==> src/rtl/led_display_arbiter.sv <==
// led_display_arbiter: round-robin owner selection for the shared 4-digit LED
// value (lednum). Each grant snapshots the winner's value and holds it for
// HOLD_CYCLES cycles, or for less if the owner drops its request early.
module led_display_arbiter #(
  parameter int unsigned HOLD_CYCLES = 1000,
  parameter logic [15:0] IDLE_VALUE  = 16'h0000,
  parameter int unsigned CNT_W       = 10
) (
  input  logic        clk,
  input  logic        rst,
  input  logic [2:0]  req,
  input  logic [15:0] val0,
  input  logic [15:0] val1,
  input  logic [15:0] val2,
  output logic [15:0] lednum,
  output logic [2:0]  grant,
  output logic [2:0]  done,
  output logic        busy
);

  typedef enum logic {IDLE, SHOW} state_t;

  localparam logic [CNT_W-1:0] HOLD_LOAD = CNT_W'(HOLD_CYCLES - 1);

  state_t            state;
  logic [CNT_W-1:0]  cnt;
  logic [1:0]        last;
  logic [1:0]        cand;
  logic [1:0]        win;
  logic              win_vld;
  logic [15:0]       win_val;

  // Round-robin search starting after the last winner, which is also the
  // current owner while in SHOW.
  always_comb begin
    cand    = '0;
    win     = last;
    win_vld = 1'b0;
    for (int unsigned i = 1; i <= 3; i++) begin
      cand = 2'((32'(last) + i) % 3);
      if (!win_vld && req[cand]) begin
        win     = cand;
        win_vld = 1'b1;
      end
    end
  end

  // Value of the winning source, snapshotted into lednum on a grant.
  always_comb begin
    case (win)
      2'd0:    win_val = val0;
      2'd1:    win_val = val1;
      default: win_val = val2;
    endcase
  end

  // Grant/dwell state machine with registered display outputs.
  always_ff @(posedge clk) begin
    if (rst) begin
      state  <= IDLE;
      grant  <= '0;
      done   <= '0;
      cnt    <= '0;
      last   <= 2'd2;
      lednum <= IDLE_VALUE;
    end else begin
      done <= '0;
      case (state)
        IDLE: begin
          if (win_vld) begin
            grant  <= 3'b001 << win;
            lednum <= win_val;
            cnt    <= HOLD_LOAD;
            last   <= win;
            state  <= SHOW;
          end
        end
        SHOW: begin
          if (cnt == '0) begin
            // Terminal count wins over a falling owner request.
            done <= grant;
            if (win_vld) begin
              grant  <= 3'b001 << win;
              lednum <= win_val;
              cnt    <= HOLD_LOAD;
              last   <= win;
            end else begin
              grant <= '0;
              state <= IDLE;
            end
          end else if (!req[last]) begin
            grant <= '0;
            state <= IDLE;
          end else begin
            cnt <= cnt - 1'b1;
          end
        end
        default: state <= IDLE;
      endcase
    end
  end

  assign busy = |grant;

endmodule

==> config.mk <==
export PLATFORM = asap7
export DESIGN_NAME = led_display_arbiter
export DESIGN_NICKNAME = d
export VERILOG_FILES = /design/src/rtl/led_display_arbiter.sv
export SDC_FILE = /design/constraint.sdc
export NUM_CORES = 1
export LEC_CHECK = 0
export BUFFER_PORTS_ARGS = -buffer_cell BUFx2_ASAP7_75t_R
export CORE_ASPECT_RATIO = 1.5
export CORE_MARGIN = 1
export CORE_UTILIZATION = 45
export CORNER = WC
export DETAILED_ROUTE_END_ITERATION = 10
export GPL_TIMING_DRIVEN = 0
export HOLD_SLACK_MARGIN = 12.0
export PLACE_DENSITY = 0.76
export SLEW_MARGIN = 20
export SYNTH_ARGS = -nofsm -noshare
export SYNTH_HDL_FRONTEND = slang
export SYNTH_SLANG_ARGS = --single-unit
==> constraint.sdc <==
# times in ps, capacitances in fF
create_clock -name clk -period 460 [get_ports clk]
set_input_delay 92 -clock clk [delete_from_list [all_inputs] [get_ports clk]]
set_output_delay 92 -clock clk [all_outputs]
set_load 2 [all_outputs]
==> asap7_excerpts/config.mk <==
# Excerpt of asap7/config.mk
# A value set with ?= is a default, which the design's own settings replace.
export DONT_USE_CELLS          = *x1p*_ASAP7* *xp*_ASAP7*
export DONT_USE_CELLS          += SDF* ICG*
export PLACE_DENSITY ?= 0.60
export MIN_ROUTING_LAYER       ?= M2
export MIN_CLK_ROUTING_LAYER   ?= M4
export MAX_ROUTING_LAYER       ?= M7
==> asap7_excerpts/tech.lef <==
# Excerpt of asap7/lef/asap7_tech_1x_201209.lef
LAYER M1
  TYPE ROUTING ;
  DIRECTION VERTICAL ;
  PITCH 0.036 ;
  WIDTH 0.018 ;
END M1
LAYER M2
  TYPE ROUTING ;
  DIRECTION HORIZONTAL ;
  WIDTH 0.018 ;
  PITCH 0.045 0.036 ;
END M2
LAYER M3
  TYPE ROUTING ;
  DIRECTION VERTICAL ;
  PITCH 0.036 ;
  WIDTH 0.018 ;
END M3
LAYER M4
  TYPE ROUTING ;
  DIRECTION HORIZONTAL ;
  PITCH 0.048 ;
  WIDTH 0.024 ;
END M4
LAYER M5
  TYPE ROUTING ;
  DIRECTION VERTICAL ;
  PITCH 0.048 ;
  WIDTH 0.024 ;
END M5
LAYER M6
  TYPE ROUTING ;
  DIRECTION HORIZONTAL ;
  PITCH 0.064 ;
  WIDTH 0.032 ;
END M6
LAYER M7
  TYPE ROUTING ;
  DIRECTION VERTICAL ;
  PITCH 0.064 ;
  WIDTH 0.032 ;
  TYPE ROUTING ;
  DIRECTION VERTICAL ;
END M7
# Excerpt of asap7/lef/asap7sc7p5t_28_R_1x_220121a.lef
SITE asap7sc7p5t
  CLASS CORE ;
  SIZE 0.054 BY 0.270 ;
END asap7sc7p5t
==> asap7_excerpts/setRC.tcl <==
# Excerpt of asap7/setRC.tcl
# Resistance in kohm and capacitance in fF, per um of wire. Final timing uses extracted values instead.
set_layer_rc -layer M2 -resistance 4.62311E-02 -capacitance 1.84542E-01
set_layer_rc -layer M3 -resistance 3.63251E-02 -capacitance 1.53955E-01
set_layer_rc -layer M4 -resistance 2.03083E-02 -capacitance 1.89434E-01
set_layer_rc -layer M5 -resistance 1.93005E-02 -capacitance 1.71593E-01
set_layer_rc -layer M6 -resistance 1.18619E-02 -capacitance 1.76146E-01
set_layer_rc -layer M7 -resistance 1.25311E-02 -capacitance 1.47030E-01
set_wire_rc -signal -resistance 3.23151E-02 -capacitance 1.73323E-01
set_wire_rc -clock -resistance 5.13971E-02 -capacitance 1.44549E-01
==> asap7_excerpts/cells.lib <==
/* Excerpt of the cell library that the flow read, with its values unchanged. It holds, for a
   selection of cell families, the type with the most instances after synthesis (run 1). It also
   covers part of the worst setup path after synthesis (run 1). Delay tables are given for some arcs
   of that path. Of an arc's conditions, only those that set its delay on the path are kept. Units
   and nominal conditions, the same in each file, are given once. Everything else is left out. */
/* asap7/lib/NLDM/asap7sc7p5t_AO_RVT_SS_nldm_211120.lib.gz */
library (asap7sc7p5t_AO_RVT_SS_nldm_211120) {
  delay_model : table_lookup;
  capacitive_load_unit (1,ff);
  leakage_power_unit : "1pW";
  time_unit : "1ps";
  voltage_unit : "1V";
  input_threshold_pct_fall : 50;
  input_threshold_pct_rise : 50;
  nom_temperature : 100;
  nom_voltage : 0.63;
  output_threshold_pct_fall : 50;
  output_threshold_pct_rise : 50;
  slew_lower_threshold_pct_fall : 10;
  slew_lower_threshold_pct_rise : 10;
  slew_upper_threshold_pct_fall : 90;
  slew_upper_threshold_pct_rise : 90;
  operating_conditions (PVT_0P63V_100C) {
    process : 1;
    temperature : 100;
    voltage : 0.63;
  }
  cell (AO21x1_ASAP7_75t_R) {
    area : 0.08748;
    leakage_power () {
      value : 1595.57;
    }
    pin (Y) {
      direction : output;
      function : "(A1 * A2) + (B)";
    }
    pin (A1) {
      direction : input;
      capacitance : 0.514506;
    }
    pin (A2) {
      direction : input;
      capacitance : 0.528252;
    }
    pin (B) {
      direction : input;
      capacitance : 0.529141;
    }
  }
}
/* asap7/lib/NLDM/asap7sc7p5t_INVBUF_RVT_SS_nldm_220122.lib.gz */
library (asap7sc7p5t_INVBUF_RVT_SS_nldm_211120) {
  cell (BUFx2_ASAP7_75t_R) {
    area : 0.0729;
    leakage_power () {
      value : 1885.9;
    }
    pin (Y) {
      direction : output;
      function : "A";
    }
    pin (A) {
      direction : input;
      capacitance : 0.5065;
    }
  }
  cell (INVx1_ASAP7_75t_R) {
    area : 0.04374;
    leakage_power () {
      value : 707.158;
    }
    pin (Y) {
      direction : output;
      function : "!A";
    }
    pin (A) {
      direction : input;
      capacitance : 0.578766;
    }
  }
}
/* asap7/lib/NLDM/asap7sc7p5t_OA_RVT_SS_nldm_211120.lib.gz */
library (asap7sc7p5t_OA_RVT_SS_nldm_211120) {
  lu_table_template (delay_template_7x7_x1) {
    variable_1 : input_net_transition;
    variable_2 : total_output_net_capacitance;
  }
  cell (OA21x2_ASAP7_75t_R) {
    area : 0.10206;
    leakage_power () {
      value : 2495.68;
    }
    pin (Y) {
      direction : output;
      function : "(A1 * B) + (A2 * B)";
      timing () {
        related_pin : "B";
        timing_sense : positive_unate;
        timing_type : combinational;
        when : "(A1 * !A2)";
        cell_rise (delay_template_7x7_x1) {
          index_1 ("5, 10, 20, 40, 80, 160, 320");
          index_2 ("1.44, 2.88, 5.76, 11.52, 23.04, 46.08, 92.16");
          values ( \
            "31.3748, 37.1879, 47.3201, 66.2706, 103.404, 177.302, 324.842", \
            "32.7354, 38.5181, 48.6489, 67.6206, 104.745, 178.646, 326.18", \
            "35.238, 41.0318, 51.1656, 70.1338, 107.277, 181.18, 328.713", \
            "40.1875, 45.9779, 56.11, 75.0625, 112.223, 186.125, 333.661", \
            "48.4416, 54.4008, 64.7197, 83.7389, 120.904, 194.813, 342.381", \
            "60.4605, 66.692, 77.1917, 96.3661, 133.995, 207.638, 355.171", \
            "77.876, 84.6309, 95.6108, 115.022, 152.373, 226.569, 374.313" \
          );
        }
      }
    }
    pin (A1) {
      direction : input;
      capacitance : 0.513005;
    }
    pin (A2) {
      direction : input;
      capacitance : 0.542924;
    }
    pin (B) {
      direction : input;
      capacitance : 0.531608;
    }
  }
}
/* asap7/lib/NLDM/asap7sc7p5t_SEQ_RVT_SS_nldm_220123.lib */
library (asap7sc7p5t_SEQ_RVT_SS_nldm_220123) {
  lu_table_template (delay_template_7x7) {
    variable_1 : input_net_transition;
    variable_2 : total_output_net_capacitance;
  }
  cell (DFFHQNx1_ASAP7_75t_R) {
    area : 0.2916;
    leakage_power () {
      value : 3148.24;
    }
    pin (QN) {
      direction : output;
      function : "IQN";
      timing () {
        related_pin : "CLK";
        timing_sense : non_unate;
        timing_type : rising_edge;
        cell_rise (delay_template_7x7) {
          index_1 ("5, 10, 20, 40, 80, 160, 320");
          index_2 ("0.72, 1.44, 2.88, 5.76, 11.52, 23.04, 46.08");
          values ( \
            "68.8935, 76.5347, 89.0468, 110.158, 148.157, 222.098, 369.315", \
            "70.7005, 78.3365, 90.8545, 111.962, 149.964, 223.905, 371.122", \
            "74.3807, 82.0118, 94.5251, 115.641, 153.635, 227.579, 374.803", \
            "81.1795, 88.81, 101.323, 122.435, 160.434, 234.392, 381.591", \
            "91.51, 99.1698, 111.686, 132.8, 170.79, 244.732, 391.961", \
            "106.218, 113.873, 126.389, 147.51, 185.513, 259.439, 406.666", \
            "126.752, 134.408, 146.944, 168.06, 206.058, 280.033, 427.459" \
          );
        }
      }
    }
    pin (CLK) {
      direction : input;
      capacitance : 0.446638;
    }
    pin (D) {
      direction : input;
      capacitance : 0.524726;
    }
    ff (IQN,IQNN) {
      clocked_on : "CLK";
      next_state : "!D";
    }
  }
}
/* asap7/lib/NLDM/asap7sc7p5t_SIMPLE_RVT_SS_nldm_211120.lib.gz */
library (asap7sc7p5t_SIMPLE_RVT_SS_nldm_211120) {
  lu_table_template (delay_template_7x7_x1) {
    variable_1 : input_net_transition;
    variable_2 : total_output_net_capacitance;
  }
  cell (AND4x2_ASAP7_75t_R) {
    area : 0.11664;
    pin (Y) {
      direction : output;
      function : "(A * B * C * D)";
      timing () {
        related_pin : "C";
        timing_sense : positive_unate;
        timing_type : combinational;
        cell_rise (delay_template_7x7_x1) {
          index_1 ("5, 10, 20, 40, 80, 160, 320");
          index_2 ("1.44, 2.88, 5.76, 11.52, 23.04, 46.08, 92.16");
          values ( \
            "51.4908, 58.8839, 70.9544, 91.594, 129.605, 203.815, 351.543", \
            "52.7372, 60.1475, 72.2193, 92.842, 130.869, 205.074, 352.81", \
            "54.8597, 62.2487, 74.3308, 94.9729, 132.991, 207.206, 354.929", \
            "58.8038, 66.2032, 78.2131, 98.842, 136.881, 211.103, 358.829", \
            "66.1564, 73.651, 85.6577, 106.33, 144.343, 218.542, 366.267", \
            "78.2242, 85.9686, 98.3926, 119.434, 157.813, 232.082, 379.784", \
            "96.9872, 105.18, 118.255, 139.748, 178.368, 253.05, 400.93" \
          );
        }
      }
    }
    pin (A) {
      direction : input;
      capacitance : 0.551918;
    }
    pin (B) {
      direction : input;
      capacitance : 0.510145;
    }
    pin (C) {
      direction : input;
      capacitance : 0.506516;
    }
    pin (D) {
      direction : input;
      capacitance : 0.524189;
    }
  }
}
# Word level (Yosys, flattened, before mapping)
# Cells that the tools add are included.
dict set report totals {
  wordCells 68
  inputBits 53
  memories 0
  ramBits 0
  register_bits 35
  output_inout_bits 23
  latch_bits 0
  mem_bits_ro 0
}
dict set report op_classes {
  div_mod_pow 3
  muxes 34
  n_reduce_logical 9
  n_bitwise 2
  magnitude_cmp 4
  n_shift 1
  multipliers 0
  n_addsub 4
  eq_ne 5
}
# operator count
set ops {}
lappend ops {{$mod A32 B2 Y32 const B} 3}
lappend ops {{$pmux W16 S2} 2}
lappend ops {{$mux W16} 2}
lappend ops {{$mux W10} 3}
lappend ops {{$pmux W10 S2} 1}
lappend ops {{$lt A2 B3 Y1 const B} 4}
lappend ops {{$mux W3} 4}
lappend ops {{$logic_not A10 Y1} 1}
lappend ops {{$mux W1} 10}
lappend ops {{$mux W2} 5}
lappend ops {{$sub A10 B1 Y10 const B} 1}
lappend ops {{$bmux W1 S2} 4}
lappend ops {{$add A2 B2 Y3 const B} 2}
lappend ops {{$pmux W3 S2} 1}
lappend ops {{$reduce_or A3 Y1} 2}
lappend ops {{$pmux W2 S2} 1}
lappend ops {{$add A2 B1 Y3 const B} 1}
lappend ops {{$ne A3 B1 Y1 const B} 1}
lappend ops {{$ne A3 B3 Y1 const B} 1}
lappend ops {{$shl A1 B2 Y3 const A} 1}
lappend ops {{$eq A2 B1 Y1 const B} 1}
lappend ops {{$logic_and A1 B1 Y1} 2}
lappend ops {{$logic_not A1 Y1} 2}
lappend ops {{$logic_not A2 Y1} 1}
lappend ops {{other kinds (5)} 6}

# Depth between registers and ports, before layout
# Gate-level depths: netlist (run 1).
dict set report depth {
  depth_word 16
  ltp_mapped 8
  mapped_depth_nobuf 6
}

# Worst setup path before layout (run 1)
# No wires, ideal clock.
dict set report synth_path {
  path_kind {flip-flop to flip-flop}
  start {register cnt[0]}
  end {register lednum[10]}
  setup_slack_ps 13.3
  arrival_time_ps 418.5
  stages_incl_launch_ff 8
  setup_time_ps 28.2
  cell_sequence {DFFHQNx1 > AND5x2 > AND4x2 > OR2x6 > AND2x4 > BUFx3 > OA21x2 > OA21x2}
}
dict set report synth_via {
  elab_chain_cells 2
}
# element line_no
set synth_lines {}
lappend synth_lines {{from (decl)} 26} ;# logic [CNT_W-1:0] cnt;
lappend synth_lines {{from (signal assigned)} 95} ;# cnt <= cnt - 1'b1;
lappend synth_lines {{$logic_not A10 Y1} 79} ;# if (cnt == '0) begin
lappend synth_lines {{$ne A2 B1 Y1 (no source line)} -}
lappend synth_lines {{to (signal assigned)} 72} ;# lednum <= win_val;
lappend synth_lines {{to (signal assigned)} 84} ;# lednum <= win_val;
lappend synth_lines {{to (decl)} 15} ;# output logic [15:0] lednum,
# No other way between the ends.
# A chain may end at the register's enable or synchronous reset.

# Worst setup path after layout (run 1)
dict set report layout_path {
  start {register cnt[2]}
  end {register cnt[8]}
}
dict set report layout_via {
  elab_chain_cells 4
}
# element line_no
set layout_lines {}
lappend layout_lines {{$sub A10 B1 Y10} 95}
lappend layout_lines {{$mux W10} 91} ;# end else if (!req[last]) begin
lappend layout_lines {{$mux W10} 79}
lappend layout_lines {{$pmux W10 S2} 68} ;# case (state)
# Several ways; a longest one is shown, not always the timed one. The select of a mux whose other input is x is not followed.

# The excerpt's cells in the synthesized netlist (run 1)
# lib_cell count total_area_um2
set synth_cells_by_type {}
lappend synth_cells_by_type {INVx1 40 1.750}
lappend synth_cells_by_type {OA21x2 39 3.980}
lappend synth_cells_by_type {DFFHQNx1 35 10.206}
lappend synth_cells_by_type {AO21x1 26 2.274}
lappend synth_cells_by_type {BUFx2 9 0.656}
lappend synth_cells_by_type {AND4x2 1 0.117}
lappend synth_cells_by_type {{types not in the excerpt (26)} 85 9.987}
lappend synth_cells_by_type {{all cells} 235 28.970}

# Slew, load and delay along the worst setup path after synthesis (run 1)
# No wires, ideal clock.
dict set report synth_launch {
  path_kind {flip-flop to flip-flop}
  launch_clock_arrival_ps 0.0
}
# lib_cell pins edge_in_out input_transition_ps fanout output_load_fF arc_delay_ps t_out_ps
set synth_arcs {}
lappend synth_arcs {DFFHQNx1 CLK->QN rise->rise 0.0 5 3.95 95.1 95.1}
lappend synth_arcs {AND5x2 C->Y rise->rise 73.1 6 3.95 78.8 173.9}
lappend synth_arcs {AND4x2 C->Y rise->rise 43.4 3 2.75 66.2 240.1}
lappend synth_arcs {OR2x6 B->Y rise->rise 36.8 4 2.49 39.1 279.2}
lappend synth_arcs {AND2x4 A->Y rise->rise 17.3 9 4.93 34.7 313.9}
lappend synth_arcs {BUFx3 A->Y rise->rise 25.9 10 5.78 39.6 353.5}
lappend synth_arcs {OA21x2 A2->Y rise->rise 33.6 1 0.53 35.1 388.6}
lappend synth_arcs {OA21x2 B->Y rise->rise 13.6 1 0.52 30.0 418.5}
dict set report synth_path_end {
  arrival_time_ps 418.5
  required_time_ps 431.8
  setup_slack_ps 13.3
}

==> impl_metrics.json, run 1 <==
{
  "regToRegSetupSlack_ps": 19,
  "ys_top_cells_by_area": "DFFHQNx1 35%, OA21x2 14%, AO21x1 7.9%",
  "timing.fmax_mhz": 2266,
  "globalplace.congestion": 0.5169,
  "setup_tns_ps": 0,
  "async_reset_ff_frac": 0,
  "design_area_sq_um": 37.73,
  "p_sw_frac": 0.3264,
  "antennaDiodeCount": 0,
  "area_growth_pct": 30.25,
  "startpoint_type": "flop",
  "ys_ff_latch": 35,
  "cp.required_ps": 538,
  "path_max_fanout": 4,
  "fin_crit_ps": 441.3,
  "vias": 2346,
  "crit_end": "cnt[8]",
  "synth_top_area_cell": "DFFHQNx1",
  "worst_ep_arrival_time_ps": 519,
  "port_buffers": 75,
  "synth-compound-area-share": 0.3961,
  "wl_per_cell_microns": 1.503,
  "track_usage": 0.07603,
  "rsz0062_at_grt": "no",
  "syn_nets": 288,
  "drt_wl_total_microns": 598,
  "numCtsBuffers": 5,
  "hold_violations": 0,
  "clk_latency_ps": 78,
  "die_w_microns": 8.551,
  "nets": 378,
  "drtIter0Drc": 41,
  "first_pass_iters": 3,
  "comb_power_share": 0.403,
  "clock_skew_ps": 8.694,
  "drv_slew": 0,
  "grt-ovfl-total": 0,
  "cts_tree": "built",
  "cts.hold.buffers_added": 0,
  "rr_worst_depth": 8,
  "grt_pass1_vias": 2414,
  "synth.avg_cell_area_sq_um": 0.1233,
  "leakage_nw": 415.9,
  "synthSimpleGateAreaFrac": 0.1364,
  "drv_cap": 0,
  "clock-sinks": 35,
  "grt_max_degree": 12,
  "p_per_area_nw_per_um2": 5528,
  "internal_power_w": 0.0001401,
  "synth_xor_area_frac": 0.005536,
  "synthAdderAreaFrac": 0.004529,
  "root_buffer": "BUFx2",
  "min_path_type": "in -> reg",
  "cts-htree-levels": 2,
  "via_per_inst": 5.894,
  "place_area_sq_um": 36.54,
  "slew_headroom": 0.6830,
  "status": "finished, final reports clean",
  "power_frac_clock": 0.171,
  "ios": 76,
  "grt_pass1_wl_microns": 996,
  "clk_pin_slew_ps": 55,
  "drive_gt1_frac": 0.4939,
  "endpoint_kind": "flop",
  "rows": 36,
  "clockBufferDepth": 2,
  "timing.rr.start": "cnt[2]",
  "synth_ff_type": "DFFHQNx1",
  "syn_inst": 235,
  "period_share": 0.9594,
  "r2r-end": "cnt[8]",
  "ir_drop_mv": 1.303,
  "hpwl_microns": 476.1,
  "seq_power_share": 0.426,
  "synth.distinct_cells": 32,
  "start_util": 0.4599,
  "dieHeight_microns": 11.83,
  "netlist.area_leader.share": 0.3523,
  "syn_area_sq_um": 28.97,
  "crit_type": "reg -> reg",
  "crit_start": "cnt[2]",
  "core_region_area_sq_um": 62.99,
  "setup_violations": 0,
  "yosys_warnings": 1,
  "dieArea_sq_um": 101.1,
  "switching_power_w": 0.00006809,
  "worst_slew_pin_slew_ps": 101.4,
  "drc_errors": 0,
  "synth_comb_area_leader": "compound AO/OA/AOI/OAI gates",
  "drtAntennaViolNets": 0,
  "seq_area_frac_synth": 0.3523
}
-- sequential cells by signal (all words and copies together) (netlist names) --
| signal | flops |
|---|---|
| grant | 3 |
| last | 2 |
| lednum | 16 |
| state | 1 |
| cnt | 10 |
| done | 3 |
-- cell usage in the layout, fill, tap and decap left out --
| cell | instances |
|---|---|
| OAI22x1 | 1 |
| AO22x1 | 16 |
| AND5x1 | 1 |
| OA211x2 | 4 |
| OR2x2 | 3 |
| OR3x1 | 7 |
| AOI221x1 | 2 |
| AND3x1 | 5 |
| OA21x2 | 39 |
| AND4x1 | 3 |
| OR2x6 | 1 |
| BUFx6f | 3 |
| BUFx3 | 3 |
| AND2x4 | 1 |
| XNOR2x2 | 1 |
| OA22x2 | 1 |
| MAJx2 | 1 |
| AND2x2 | 3 |
| AO21x1 | 26 |
| INVx1 | 40 |
| NOR2x1 | 7 |
| AOI21x1 | 8 |
| AO221x1 | 1 |
| INVx3 | 2 |
| AND4x2 | 1 |
| BUFx2 | 96 |
| DFFHQNx1 | 35 |
| AND5x2 | 1 |
| AOI211x1 | 3 |
| BUFx4f | 1 |
| NAND2x1 | 7 |
| AO32x1 | 1 |
| OAI21x1 | 2 |
-- worst max-delay path, stage by stage (launching register included) --
cell and delay (ps):
DFFHQNx1 95, AND5x2 71, BUFx2 39, AND3x1 48, INVx1 22, OA21x2 38
OR3x1 42, OA211x2 55, BUFx4f 28
-- metrics by stage --
stage,hold slack [ps],utilization,total power (W),instances,setup WS (ps)
4_1_cts,47.00,0.5979,0.0002094,397,3.166
3_3_place_gp,89.84,0.5801,0.0001731,382,-13.88
2_1_floorplan,84.78,-,0.0001547,235,13.30
3_5_place_dp,89.31,0.5801,0.0001737,382,-20.55
5_1_grt,45.70,0.5991,0.0002163,398,3.243
6_report,48.71,0.5991,0.0002086,398,18.65
-- layer usage --
| layer | wire (microns) | track usage |
|---|---|---|
| M2 | 188 | 0.1229 |
| M3 | 300 | 0.1697 |
| M4 | 44 | 0.02858 |
| M5 | 64 | 0.05104 |
| M6 | 0 | 0 |
| M7 | 0 | 0 |
-- layout make-up --
cell class / instances / area [sq um]
Fill cell: 371 / 25.25
Multi-Input combinational cell: 146 / 15.72
Sequential cell: 35 / 10.21
Timing Repair Buffer: 85 / 6.226
Tap cell: 72 / 2.100
Inverter: 40 / 1.750
Buffer: 12 / 1.152
Clock buffer: 6 / 0.4374
Clock inverter: 2 / 0.1458
-- what timing repair did --
| action | CTS | global route |
|---|---|---|
| pin swaps | 0 | 1 |
| gates resized for setup | 0 | 1 |
| setup endpoints to repair | 13 | 11 |
| setup buffers | 7 | 3 |
-- power groups by stage --
stage / Sequential, W / Clock, W / Combinational [W]
floorplan: 0.0000923 / 0 / 0.0000624
global placement: 0.0000932 / 0 / 0.0000799
detailed placement: 0.0000933 / 0 / 0.0000804
CTS: 0.0000889 / 0.0000361 / 0.0000844
global route: 0.0000895 / 0.0000383 / 0.0000885
finish: 0.0000888 / 0.0000357 / 0.0000841
-- worst min-delay path by stage --
stage,start,end,slack [ps],depth (start not counted)
global route,rst,cnt[0],46,3
floorplan,cnt[4],cnt[4],85,1
detailed placement,cnt[4],cnt[4],89,1
global placement,cnt[4],cnt[4],90,1
CTS,rst,cnt[0],47,3
finish,rst,cnt[0],49,3
-- cell usage after synthesis (all sizes together) (2+ instances only) --
| cell type | instances |
|---|---|
| OR2 | 4 |
| OAI21 | 2 |
| NOR2 | 7 |
| AOI211 | 3 |
| OA211 | 4 |
| OA21 | 39 |
| BUF | 14 |
| AOI221 | 2 |
| AND4 | 4 |
| NAND2 | 7 |
| AO22 | 16 |
| OR3 | 7 |
| AND2 | 4 |
| AOI21 | 8 |
| AND3 | 5 |
| AND5 | 2 |
| DFFHQN | 35 |
| AO21 | 26 |
| INV | 40 |
-- kinds of logic (layout without fill, tap and decap cells) --
family	Yosys count	in the layout
AO/OA/AOI/OAI	104	104
XOR/XNOR	1	1
adder cells (fa/ha/maj)	1	1
buffers and inverters	54	145
flip-flops	35	35
AND/OR/NAND/NOR	40	40
Note: power is estimated with default switching activity, not from simulation.
==> run 2: changes to the inputs <==
--- a/config.mk
+++ b/config.mk
@@ -5,6 +5,7 @@
 export SDC_FILE = /design/constraint.sdc
 export NUM_CORES = 1
 export LEC_CHECK = 0
+export ABC_AREA = 1
 export BUFFER_PORTS_ARGS = -buffer_cell BUFx2_ASAP7_75t_R
 export CORE_ASPECT_RATIO = 1.5
 export CORE_MARGIN = 1
@@ -13,7 +14,7 @@
 export DETAILED_ROUTE_END_ITERATION = 10
 export GPL_TIMING_DRIVEN = 0
 export HOLD_SLACK_MARGIN = 12.0
-export PLACE_DENSITY = 0.76
+export PLACE_DENSITY = 0.71
 export SLEW_MARGIN = 20
 export SYNTH_ARGS = -nofsm -noshare
 export SYNTH_HDL_FRONTEND = slang
==> constraint.sdc (replaced) <==
# times in ps, capacitances in fF
create_clock -name clk -period 498 [get_ports clk]
set_input_delay 99.6 -clock clk [delete_from_list [all_inputs] [get_ports clk]]
set_output_delay 99.6 -clock clk [all_outputs]
set_load 2 [all_outputs]
==> impl_metrics.json, run 2 <==
{
  "drtIter0Drc": 18,
  "crit_type": "reg -> reg",
  "critical-path-max-stage-delay_ps": 84,
  "grt-ovfl-total": 0,
  "drv_cap": 0,
  "track_usage": 0.07908,
  "yosys_warnings": 1,
  "synth_commonest_cells": "82 x AOI21x1, 61 x INVx1, 35 x DFFHQNx1",
  "cts_tree": "built",
  "design_area_sq_um": 48.73,
  "timing.fmax_mhz": 2011,
  "min_path_cells": 3,
  "grt_pass1_vias": 2929,
  "numCtsBuffers": 5,
  "synth.distinct_cells": 24,
  "ir_drop_mv": 4.403,
  "layout_commonest_cell": "BUFx2",
  "layout_common_cells": "98 x BUFx2, 82 x AOI21x1, 58 x INVx1",
  "clock_skew_ps": 5.203,
  "drive_gt1_frac": 0.3561,
  "fin_crit_ps": 497.2,
  "clk_pin_slew_ps": 34,
  "die_w_microns": 9.405,
  "r2r-end": "lednum[14]",
  "worst_ep_arrival_time_ps": 572,
  "leakage_nw": 541.0,
  "crit_start": "last[0]",
  "path_max_fanout": 6,
  "min_path_type": "in -> reg",
  "globalplace.congestion": 0.5144,
  "drv_slew": 0,
  "seq_area_frac_synth": 0.2757,
  "nets": 476,
  "drt-m2-wl_microns": 249,
  "hp-start": "val1[15]",
  "drtAntennaViolNets": 0,
  "clockBufferDepth": 2,
  "vias": 2872,
  "synth_ff_type": "DFFHQNx1",
  "start_util": 0.4667,
  "largest_reg_flops": 16,
  "p_per_area_nw_per_um2": 13640,
  "ios": 76,
  "endpoint_kind": "flop",
  "first_pass_iters": 2,
  "fin_util": 0.6143,
  "via_per_inst": 5.698,
  "cp.required_ps": 573,
  "path_cells": "BUFx12 > XOR2x2 > NOR2x2 > NOR2x2 > INVx2 > NOR2x1 > NOR2x1 > OAI21x1 > BUFx3 > AOI21x1 > AOI21x1 > AOI21x1",
  "status": "finished, final reports clean",
  "dieArea_sq_um": 123.3,
  "regToRegSetupSlack_ps": 0.8,
  "ys_ff_latch": 35,
  "rsz0062_at_grt": "yes",
  "layoutNonFillerInstCount": 504,
  "drt_wl_total_microns": 769,
  "ys_top_cells_by_area": "DFFHQNx1 28%, AOI21x1 26%, OAI21x1 9.5%",
  "rows": 40,
  "cts-htree-levels": 2,
  "clk_latency_ps": 80,
  "placedCellCount": 468,
  "dieHeight_microns": 13.11,
  "netlist.area_leader.share": 0.2757,
  "timing.rr.start": "last[0]",
  "dr_wl_m4_microns": 47,
  "rr_worst_depth": 12,
  "synth_top_area_cell": "DFFHQNx1",
  "period_share": 0.9984,
  "reg_top3": "lednum (16), cnt (10)",
  "m3_length_microns": 413,
  "worst_slew_pin_slew_ps": 110.7,
  "async_reset_ff_frac": 0,
  "grt_pass1_wl_mm": 1.248,
  "path_common_cell": "AOI21x1",
  "startpoint_type": "flop",
  "area_growth_pct": 31.63,
  "syn_nets": 367,
  "crit_family": "buffers and inverters",
  "min_to": "lednum[15]",
  "fin_ws_ps": 0.8173,
  "drc_errors": 0,
  "hold_violations": 0,
  "wl_per_cell_microns": 1.526,
  "port_buffers": 74,
  "crit_buf_inv": 3,
  "clock-sinks": 35,
  "synth.avg_cell_area_sq_um": 0.1179,
  "slew_headroom": 0.6541,
  "antennaDiodeCount": 0,
  "top_register": "lednum",
  "crit_slowest_cell": "DFFHQNx1",
  "syn_inst": 314,
  "hpwl_microns": 615.4,
  "pre_cts_slack_ps": -67.61,
  "setup_violations": 0,
  "grt_max_degree": 11,
  "place_area_sq_um": 44.82,
  "syn_area_sq_um": 37.02,
  "yosysMostFrequentCell": "AOI21x1",
  "root_buffer": "BUFx4",
  "core_region_area_sq_um": 79.32,
  "holdWs_ps": 51.57
}
## run 2: worst max path at each step
| stage | slack (ps) | to | cells after the start |
|---|---|---|---|
| 4_1_cts | 0.6 | lednum[8] | 11 |
| 6_report | 0.8 | lednum[14] | 12 |
| 2_1_floorplan | -4 | lednum[6] | 11 |
| 3_3_place_gp | -62 | cnt[3] | 12 |
| 5_1_grt | -20 | lednum[14] | 11 |
| 3_5_place_dp | -68 | cnt[3] | 12 |
## run 2: tightest hold or removal path, cell delays in order
cell and delay [ps]:
BUFx2 24, AOI21x1 17, AOI21x1 13
## run 2: stage by stage
step	power, W	TNS, ps
3_5_place_dp	0.0005543	-839.2
2_1_floorplan	0.0004941	-36.45
4_1_cts	0.0006385	0
5_1_grt	0.0006943	-290.6
6_report	0.0006648	0
3_3_place_gp	0.0005499	-722.4
## run 2: what timing repair did
action	in CTS	in global routing
hold buffers	0	0
resized for setup	14	12
setup buffers	13	13
endpoints found under the hold margin	0	0
endpoints found under the setup margin	28	26
pin swaps	7	6
cloned	1	1
## run 2: final cells by class
class,instances,area (sq um)
timing repair buffer,102,7.829
clock buffer,8,0.8165
sequential,35,10.21
tap,80,2.333
buffer,14,1.808
inverter,64,2.945
fill,465,30.59
multi-input combinational,201,22.79
## run 2: kinds of logic (layout without fill, tap and decap cells)
logic type                count (synthesis)  count (layout)  synth area share
xor gates and xnor gates                  5               5           0.02166
and+or+nand+nor                          71              71            0.1985
AOI/OAI and AO/OA                       125             125            0.3840
buffers and inverters                    78             188            0.1201
DFF                                      35              35            0.2757
## run 2: power breakdown
group          leakage (nW)   total, W  internal, W  switching (W)
logic                   429   0.000492     0.000213       0.000278
clock network          13.0  0.0000430    0.0000214      0.0000217
registers              99.0   0.000130     0.000112      0.0000175
total                   541   0.000665     0.000347       0.000317
## run 2: per-layer routing
metal | vias up | track usage | share of wire
M7 | - | 0 | 0
M6 | 0 | 0 | 0
M5 | 0 | 0.04007 | 0.077
M4 | 58 | 0.02202 | 0.061
M3 | 121 | 0.1813 | 0.54
M2 | 1460 | 0.1397 | 0.32
M1 | 1233 | - | -
==> run 3: changes to the inputs <==
--- a/config.mk
+++ b/config.mk
@@ -8,13 +8,14 @@
 export ABC_AREA = 1
 export BUFFER_PORTS_ARGS = -buffer_cell BUFx2_ASAP7_75t_R
 export CORE_ASPECT_RATIO = 1.5
-export CORE_MARGIN = 1
-export CORE_UTILIZATION = 45
+export CORE_MARGIN = 1.2
+export CORE_UTILIZATION = 54
 export CORNER = WC
 export DETAILED_ROUTE_END_ITERATION = 10
 export GPL_TIMING_DRIVEN = 0
 export HOLD_SLACK_MARGIN = 12.0
-export PLACE_DENSITY = 0.71
+export PLACE_DENSITY = 0.82
+export SETUP_SLACK_MARGIN = 5.0
 export SLEW_MARGIN = 20
 export SYNTH_ARGS = -nofsm -noshare
 export SYNTH_HDL_FRONTEND = slang
==> impl_metrics.json, run 3 (synthesized netlist as in run 2, its figures left out) <==
{
  "n_fill_cell": 355,
  "clk_pin_slew_ps": 50,
  "worst_ep_arrival_time_ps": 576,
  "globalplace.congestion": 0.5521,
  "grt_max_degree": 11,
  "place_area_sq_um": 44.64,
  "holdWs_ps": 48.01,
  "clock-sinks": 35,
  "drv_cap": 0,
  "via_per_inst": 6.060,
  "worst_slew_pin_slew_ps": 108.4,
  "numCtsBuffers": 5,
  "ir_drop_mv": 3.958,
  "dieArea_sq_um": 114.9,
  "largest_reg_flops": 16,
  "crit_start": "last[0]",
  "root_buffer": "BUFx2",
  "grt_pass1_wl_mm": 1.282,
  "ios": 76,
  "fin_total_pwr_w": 0.0006480,
  "rsz0062_at_grt": "yes",
  "reg_top3": "lednum (16), cnt (10)",
  "layout_common_cells": "93 x BUFx2, 82 x AOI21x1, 60 x INVx1",
  "drive_gt1_frac": 0.3341,
  "design_area_sq_um": 47.91,
  "area_growth_pct": 29.42,
  "setup_violations": 2,
  "grt-ovfl-total": 0,
  "drtIter0Drc": 21,
  "core_region_area_sq_um": 66.89,
  "antennaDiodeCount": 0,
  "cts.hold.buffers_added": 0,
  "violations": "negative setup slack",
  "period_share": 1.005,
  "die_w_microns": 9.160,
  "startpoint_type": "flop",
  "drt_wl_total_microns": 776,
  "clk_latency_ps": 77,
  "clock_skew_ps": 6.839,
  "layout_commonest_cell": "BUFx2",
  "cp.required_ps": 574,
  "timing.rr.start": "last[0]",
  "clockBufferDepth": 2,
  "port_buffers": 74,
  "min_path_type": "in -> reg",
  "crit_type": "reg -> reg",
  "vias": 2951,
  "fin_crit_ps": 500.3,
  "start_util": 0.5534,
  "hold_violations": 0,
  "status": "finished with violations",
  "r2r-end": "lednum[0]",
  "track_usage": 0.08420,
  "wl_per_cell_microns": 1.593,
  "regToRegSetupSlack_ps": -2,
  "slew_headroom": 0.6611,
  "drtAntennaViolNets": 0,
  "p_per_area_nw_per_um2": 13520,
  "cts-htree-levels": 2,
  "path_max_fanout": 7,
  "hpwl_microns": 612.8,
  "cts_tree": "built",
  "first_pass_iters": 3,
  "dieHeight_microns": 12.54,
  "grt_pass1_vias": 2991,
  "rr_worst_depth": 11,
  "rows": 37,
  "crit_end": "lednum[0]",
  "drv_slew": 0,
  "endpoint_kind": "flop",
  "timing.fmax_mhz": 1999,
  "leakage_nw": 530.6,
  "top_register": "lednum",
  "fin_ws_ps": -2.280,
  "pre_cts_slack_ps": -58.14,
  "nets": 466,
  "drc_errors": 0
}
run 3: how the worst min path moves through the flow:
| stage | start | end | slack (ps) | cells past startpoint |
|---|---|---|---|---|
| finish | val1[13] | lednum[13] | 48 | 3 |
| global route | val1[11] | lednum[11] | 43 | 3 |
| CTS | val1[13] | lednum[13] | 47 | 3 |
| detailed placement | cnt[6] | cnt[6] | 83 | 1 |
| global placement | cnt[6] | cnt[6] | 82 | 1 |
| floorplan | cnt[6] | cnt[6] | 79 | 1 |
run 3: per-stage QoR:
step | util | cells | TNS, ps
2_1_floorplan | - | 314 | -36.45
6_report | 0.7162 | 487 | -3.064
3_3_place_gp | 0.6674 | 462 | -606.9
4_1_cts | 0.7034 | 482 | 0
3_5_place_dp | 0.6674 | 462 | -734.9
5_1_grt | 0.7162 | 487 | -286.7
run 3: per-layer routing:
metal / GRT usage / vias to the layer above / routed length, microns
M1: - / 1211 / -
M2: 0.1435 / 1524 / 243
M3: 0.1928 / 141 / 422
M4: 0.01736 / 73 / 38
M5: 0.05248 / 2 / 71
M6: 0 / 0 / 0
M7: 0 / - / 0
run 3: layout make-up:
cell class                      instances  area [sq um]  area share
Multi-Input combinational cell        201         22.86      0.4772
Timing Repair Buffer                   92         7.261      0.1516
Tap cell                               74         2.158     0.04504
Sequential cell                        35         10.21      0.2130
Inverter                               64         2.931     0.06117
Buffer                                 14         1.808     0.03774
Clock buffer                            7        0.6853     0.01430
run 3: timing repair:
| item | 4_1_cts | 5_1_grt |
|---|---|---|
| pin swaps | 8 | 9 |
| setup buffers | 13 | 5 |
| gates resized for setup | 14 | 9 |
| endpoints found under the setup margin | 28 | 29 |
run 3: power by group:
part / switching (W) / internal (W) / total [W] / leakage (nW)
sequential: 0.0000179 / 0.000112 / 0.000130 / 99.0
combinational: 0.000276 / 0.000203 / 0.000479 / 421
clock: 0.0000211 / 0.0000174 / 0.0000385 / 10.8
run 3: critical path, stage by stage (launching register included):
cell,delay (ps)
DFFHQNx1,89
BUFx12,48
XOR2x2,62
NOR2x2,24
NOR2x2,43
AOI21x1,28
AND2x2,37
OAI21x1,44
NOR2x2,38
BUFx6f,40
AOI21x1,23
AOI21x1,18
